$ cat config.mk
export PLATFORM = asap7
export DESIGN_NAME = count_arbiter
export DESIGN_NICKNAME = d
export VERILOG_FILES = /design/src/rtl/count_arbiter.sv
export SDC_FILE = /design/constraint.sdc
export NUM_CORES = 1
export LEC_CHECK = 0
export ABC_AREA = 1
export BUFFER_PORTS_ARGS = -buffer_cell BUFx2_ASAP7_75t_R
export CAP_MARGIN = 20
export CORE_AREA = 3 3 12.2 12.4
export CORNER = WC
export CTS_CLUSTER_DIAMETER = 5
export DETAILED_ROUTE_END_ITERATION = 10
export DIE_AREA = 0 0 15.2 15.4
export PLACE_DENSITY = 0.86
export SYNTH_ARGS = -nofsm -noshare
export SYNTH_HDL_FRONTEND = slang
export SYNTH_SLANG_ARGS = --single-unit
$ cat constraint.sdc
# times in ps, capacitances in fF
create_clock -name clk -period 1200 [get_ports clk]
set_clock_uncertainty 10 [all_clocks]
set_input_delay 240 -clock clk [delete_from_list [all_inputs] [get_ports clk]]
set_output_delay 240 -clock clk [all_outputs]
set_load 1 [all_outputs]
$ cat src/rtl/count_arbiter.sv
// count_arbiter: one down-counting timer shared round-robin among R requesters.
// Optional abort on a dropped request is built in when COUNT_ARB_ABORT_EN is defined.
module count_arbiter #(
  parameter int N = 18,
  parameter int R = 4,
  localparam int W = (R > 1) ? $clog2(R) : 1
) (
  input  logic           clk,
  input  logic           rst,
  input  logic [R-1:0]   req,
  input  logic [R*N-1:0] len,
  input  logic           tick_en,
  output logic [R-1:0]   gnt,
  output logic [R-1:0]   done,
  output logic           busy,
  output logic [W-1:0]   owner,
  output logic [N-1:0]   count
);

  // state | meaning
  // IDLE  | no grant, arbitrating pending requests
  // LOAD  | owner granted, its length loaded into the counter
  // RUN   | counting down on tick_en
  // DONE  | done[owner] pulse, grant released next cycle
  typedef enum logic [1:0] {IDLE, LOAD, RUN, DONE} state_t;

  state_t         state_q;
  logic [R-1:0]   gnt_q;
  logic [R-1:0]   done_q;
  logic           busy_q;
  logic [W-1:0]   owner_q;
  logic [W-1:0]   ptr_q;
  logic [N-1:0]   count_q;
  logic [W-1:0]   win_d;
  logic [W-1:0]   idx;
  logic [N-1:0]   len_sel;
  logic           abort_d;

  // Walk from ptr+R down to ptr+1 so the nearest requester after ptr wins last.
  always_comb begin
    win_d = ptr_q;
    idx   = '0;
    for (int k = R; k >= 1; k--) begin
      idx = W'((int'(ptr_q) + k) % R);
      if (req[idx]) win_d = idx;
    end
  end

  assign len_sel = len[int'(owner_q)*N +: N];

`ifdef COUNT_ARB_ABORT_EN
  assign abort_d = ~req[owner_q];
`else
  assign abort_d = 1'b0;
`endif

  always_ff @(posedge clk) begin
    if (!rst) begin
      state_q <= IDLE;
      gnt_q   <= '0;
      done_q  <= '0;
      busy_q  <= 1'b0;
      owner_q <= '0;
      count_q <= '0;
      ptr_q   <= W'(R-1);
    end else begin
      done_q <= '0;
      if (abort_d && (state_q == LOAD || state_q == RUN)) begin
        state_q <= IDLE;
        gnt_q   <= '0;
        busy_q  <= 1'b0;
        count_q <= '0;
        ptr_q   <= owner_q;
      end else begin
        case (state_q)
          IDLE: begin
            if (|req) begin
              owner_q <= win_d;
              gnt_q   <= R'(1) << win_d;
              busy_q  <= 1'b1;
              state_q <= LOAD;
            end
          end
          LOAD: begin
            count_q <= len_sel;
            if (len_sel == '0) begin
              done_q  <= gnt_q;
              state_q <= DONE;
            end else begin
              state_q <= RUN;
            end
          end
          RUN: begin
            if (tick_en && count_q != '0) begin
              count_q <= count_q - N'(1);
              if (count_q == N'(1)) begin
                done_q  <= gnt_q;
                state_q <= DONE;
              end
            end
          end
          DONE: begin
            gnt_q   <= '0;
            busy_q  <= 1'b0;
            ptr_q   <= owner_q;
            state_q <= IDLE;
          end
          default: state_q <= IDLE;
        endcase
      end
    end
  end

  assign gnt   = gnt_q;
  assign done  = done_q;
  assign busy  = busy_q;
  assign owner = owner_q;
  assign count = count_q;

endmodule
Word level (Yosys, flattened, before mapping)
Index checks and enable logic that the tools add are counted.
- output and inout bits: 29
- register bits: 33
- input bits: 79
- order comparisons: 4
- reduce and logical (&&, ||, !) cells: 11
- $add $sub $neg: 5
- multiplexer cells: 27
- shift operators: 2
- $mul: 1
- equal/unequal tests: 7
- operators by type and width (kind ; number):
    72-bit by 8-bit indexed part select with 18-bit output ; 1
    18-bit one-hot mux with 2 select lines ; 1
    18-bit by 1-bit equality test with 1-bit output (second input constant) ; 1
    18-bit zero test ; 1
    18-bit two-way mux ; 1
    18-bit nonzero test ; 1
    18-bit by 1-bit subtractor with 18-bit output (second input constant) ; 1
    4-bit two-way mux ; 4
    4-bit one-hot mux with 2 select lines ; 2
    2-bit two-way mux ; 7
    2-bit by 3-bit < comparator with 1-bit output (second input constant) ; 4
    1-bit binary-select mux with 2-bit select ; 4
    2-bit one-hot mux with 4 select lines ; 1
    2-bit by 4-bit multiplier with 6-bit output (second input constant) ; 1
    1-bit two-way mux ; 6
    2-bit AND reduction ; 3
    2-bit by 1-bit adder with 2-bit output (second input constant) ; 2
    2-bit adder (second input constant) ; 2
    2-bit equality test (second input constant) ; 2
    2-bit by 1-bit != test with 1-bit output (second input constant) ; 2
    2-bit nonzero test ; 2
    4-bit OR reduction ; 1
    1-bit by 2-bit left shift with 4-bit output (first input constant) ; 1
    3-bit AND reduction ; 1
    5 further kinds ; 5

Depth between registers and ports, before layout
- depth in word-level cells: 10
- mapped depth: 10
- mapped depth without buffers: 9

Worst setup path after synthesis
No wires, ideal clock.
- path kind: input port to flip-flop
- start: in rst
- end: reg count_q[4], in the netlist count[4]
- path buffers: 3
- data arrival time: 474.9 ps
- stages on the path: 6
- slack: 685.1 ps
- required time: 1160.0 ps
- path through: BUFx2 > INVx1 > BUFx2 > BUFx2 > AO21x1 > AOI21x1
- RTL lines (item ; line ; source):
    start: declaration ; 9 ; input logic rst,
    end signal: assignment ; 85 ; count_q <= len_sel;
    end signal: assignment ; 95 ; count_q <= count_q - N'(1);
    end: declaration ; 33 ; logic [N-1:0] count_q;

Final worst setup path
- start: reg owner_q[0], in the netlist owner[0]
- end: out owner[0]
- RTL lines (item ; line ; source):
    start: declaration ; 31 ; logic [W-1:0] owner_q;
    start signal: assignment ; 78 ; owner_q <= win_d;
    end: declaration ; 16 ; output logic [W-1:0] owner,
No word-level cell between the ends.

==> run_results.csv <==
group,metric,value,unit
floorplan,core_area,81.3,um2
sta,slew_viol_final,0,
clock_network,cts_hold_buf,0,
global_routing,grt_start_max_net_pins,40,
yosys,ys.flop_type,"DFFHQNx1",
placement,placed_cells,590,
floorplan,fp.dieArea,234,um2
setup_path,required,950,ps
clock_network,cts_resized,0,
min_path,worstHoldStart,"gnt[1]",
clock_network,clkSinkCount,33,
drt,drc,0,
yosys,synthCells,436,
yosys,syn_avg_cell_area,0.108,um2
yosys,yosys.cell_types.count,29,
drt,routed_wl,1.20,mm
sta,min_period_over_period,0.563,
layout,register_area,9.67,um2
yosys,synth-seq-cells,33,
global_routing,busiest_layer,"M2",
outcome,status,"finished clean",
clock_network,htree_levels,2,
layout,final_core_util,0.689,
floorplan,die-height,15.4,um
clock_network,clockRootBuffer,"BUFx2",
job,maxCapViolCount,0,
setup_path,worstSetupEndpointType,"output pin",
pwr,power.leakage,618,nW
layout,area_growth,18.8,%
setup_path,setup.worst_path.class,"reg2out",
layout,final_cells,598,
yosys,synth_nets,515,
setup_path,crit_start,"owner[0]",
floorplan,pin_count,108,
setup_path,crit_path_start_kind,"register",
drt,drt_iter0_drc,111,
sta,slew_headroom,0.143,
drt,viasPerCell,6.30,
clock_network,postCtsSetupBuffers,0,
layout,final_common_cell,"BUFx2",
floorplan,start_util,0.580,
pwr,ir_worst_vdd,0.748,mV
layout,layout_common_cells,"BUFx2 (115), NOR2x1 (65), INVx1 (62)",
global_routing,grt_pass1_vias,3666,
floorplan,rows,33,
drt,postRouteAntennaNets,0,
placement,place_congestion,0.558,
setup_path,worst_ep_arrival_time,425,ps
clock_network,cts_buffers,5,
yosys,synth_seq_area_share,0.204,
drt,vias,3767,
yosys,synth.cell_area,47.2,um2
sta,setup_viol_count_final,0,
global_routing,grtUsageTotal,0.0616,
drt,first_pass_iters,4,
yosys,async_flop_share,0,
placement,port_buffers,107,
placement,hpwlAfterDp,1.03,mm
floorplan,fp.dieW,15.2,um
setup_path,r2r_start,"state_q[0]",
global_routing,grtUsagem4,0.0758,
layout,fillers,468,
setup_path,cp_max_fo,22,
layout,multiInputGateArea,32.7,um2
pwr,power.density,2200,nW/um2
clock_network,insertion_delay,79,ps
layout,final_nets,610,
global_routing,grt_first_pass_wirelength,1.87,mm
global_routing,gr-usage-m2,0.107,
global_routing,gr-total-overflow,0,
layout,post_route_cells_drive_above_1_share,0.342,
sta,rsz0062_at_grt,"no",
clock_network,clk_path_buf_depth,2,
clock_network,clkTransAtPathRegs,51,ps
sta,fin_tns_setup,0,ps
min_path,hold_class,"reg2reg",
yosys,ys.warnings.count,1,
clock_network,cts_tree,"done",
layout,diodes,0,
sta,period_needed,675,ps
sta,max_freq,1480,MHz
global_routing,use_m3,0.106,
drt,routedWlPerCell,2.01,um
sta,worstMarginPinSlew,274,ps
sta,finalHoldViolCount,0,
power breakdown:
group	total, W	leakage (nW)	internal, W	switching, W
combinational	0.0000698	512	0.0000299	0.0000393
clock	0.0000173	12.7	0.00000840	0.00000886
sequential	0.0000364	92.8	0.0000313	0.00000497
total	0.000123	618	0.0000696	0.0000532
flip-flops by register name, summed over array words and instances, names as in the netlist:
signal and count:
count 18, owner 2, ptr_q 2, state_q 2, done 4, gnt 4
busy 1
metrics by stage:
stage	hold WS [ps]	cell area, um2	total power (W)	setup slack [ps]
floorplan	73.8	47.2	0.0000953	685
global placement	75.6	55.3	0.000106	575
detailed placement	77.0	55.3	0.000107	568
CTS	72.4	56.1	0.000124	524
global route	75.5	56.1	0.000129	510
finish	71.6	56.1	0.000123	525
critical path, stage by stage (launching register included):
cell and delay, ps:
DFFHQNx3 168, INVx2 110, BUFx2 63
Yosys cell counts, types with 2 or more instances:
cell type  count  area [um2]
NAND2x2        2       0.292
AND2x2        30        2.62
XOR2x2         8        1.28
NAND2x1       49        4.29
OA21x2        13        1.33
NOR2x1        65        5.69
BUFx3          7       0.612
DFFHQNx1      33        9.62
AOI21x1       36        4.20
OAI22x1        6       0.875
OAI21x1       51        5.95
AND3x1         8       0.700
AO21x1        24        2.10
NOR3x1         5       0.802
BUFx6f         3       0.437
BUFx2         12       0.875
INVx1         62        2.71
NAND3x1        7        1.12
NOR2x2         2       0.292
AOI211x1       2       0.350
OR2x2          3       0.262
routing by layer:
| layer | wire [um] | up-vias |
|---|---|---|
| M2 | 354 | 1883 |
| M5 | 53 | 0 |
| M6 | 0 | 0 |
| M7 | 0 | - |
| M4 | 306 | 47 |
| M3 | 488 | 259 |
| M1 | - | 1578 |
cells by family (layout without fill, tap and decap cells):
group,after synthesis,after routing,synth area share
AO/OA/AOI/OAI,133,133,0.316
XOR/XNOR,9,9,0.0306
buffers and inverters,87,183,0.103
flip-flops,33,33,0.204
AND/OR/NAND/NOR,174,174,0.347
cell type report:
| class | instances | share of cell area |
|---|---|---|
| clock buffer | 8 | 0.0143 |
| inverter | 65 | 0.0523 |
| multi-input combinational | 316 | 0.584 |
| sequential | 33 | 0.172 |
| tap | 66 | 0.0343 |
| timing repair buffer | 110 | 0.143 |
path summary, 6_finish.rpt:
check        slack (ps)   endpoint  depth (start not counted)
max                 525   owner[0]                          2
min                  72    done[1]                          1
max reg2reg         570  count[13]                          6
min reg2reg          72    done[1]                          1
(Power assumes the default switching activity.)
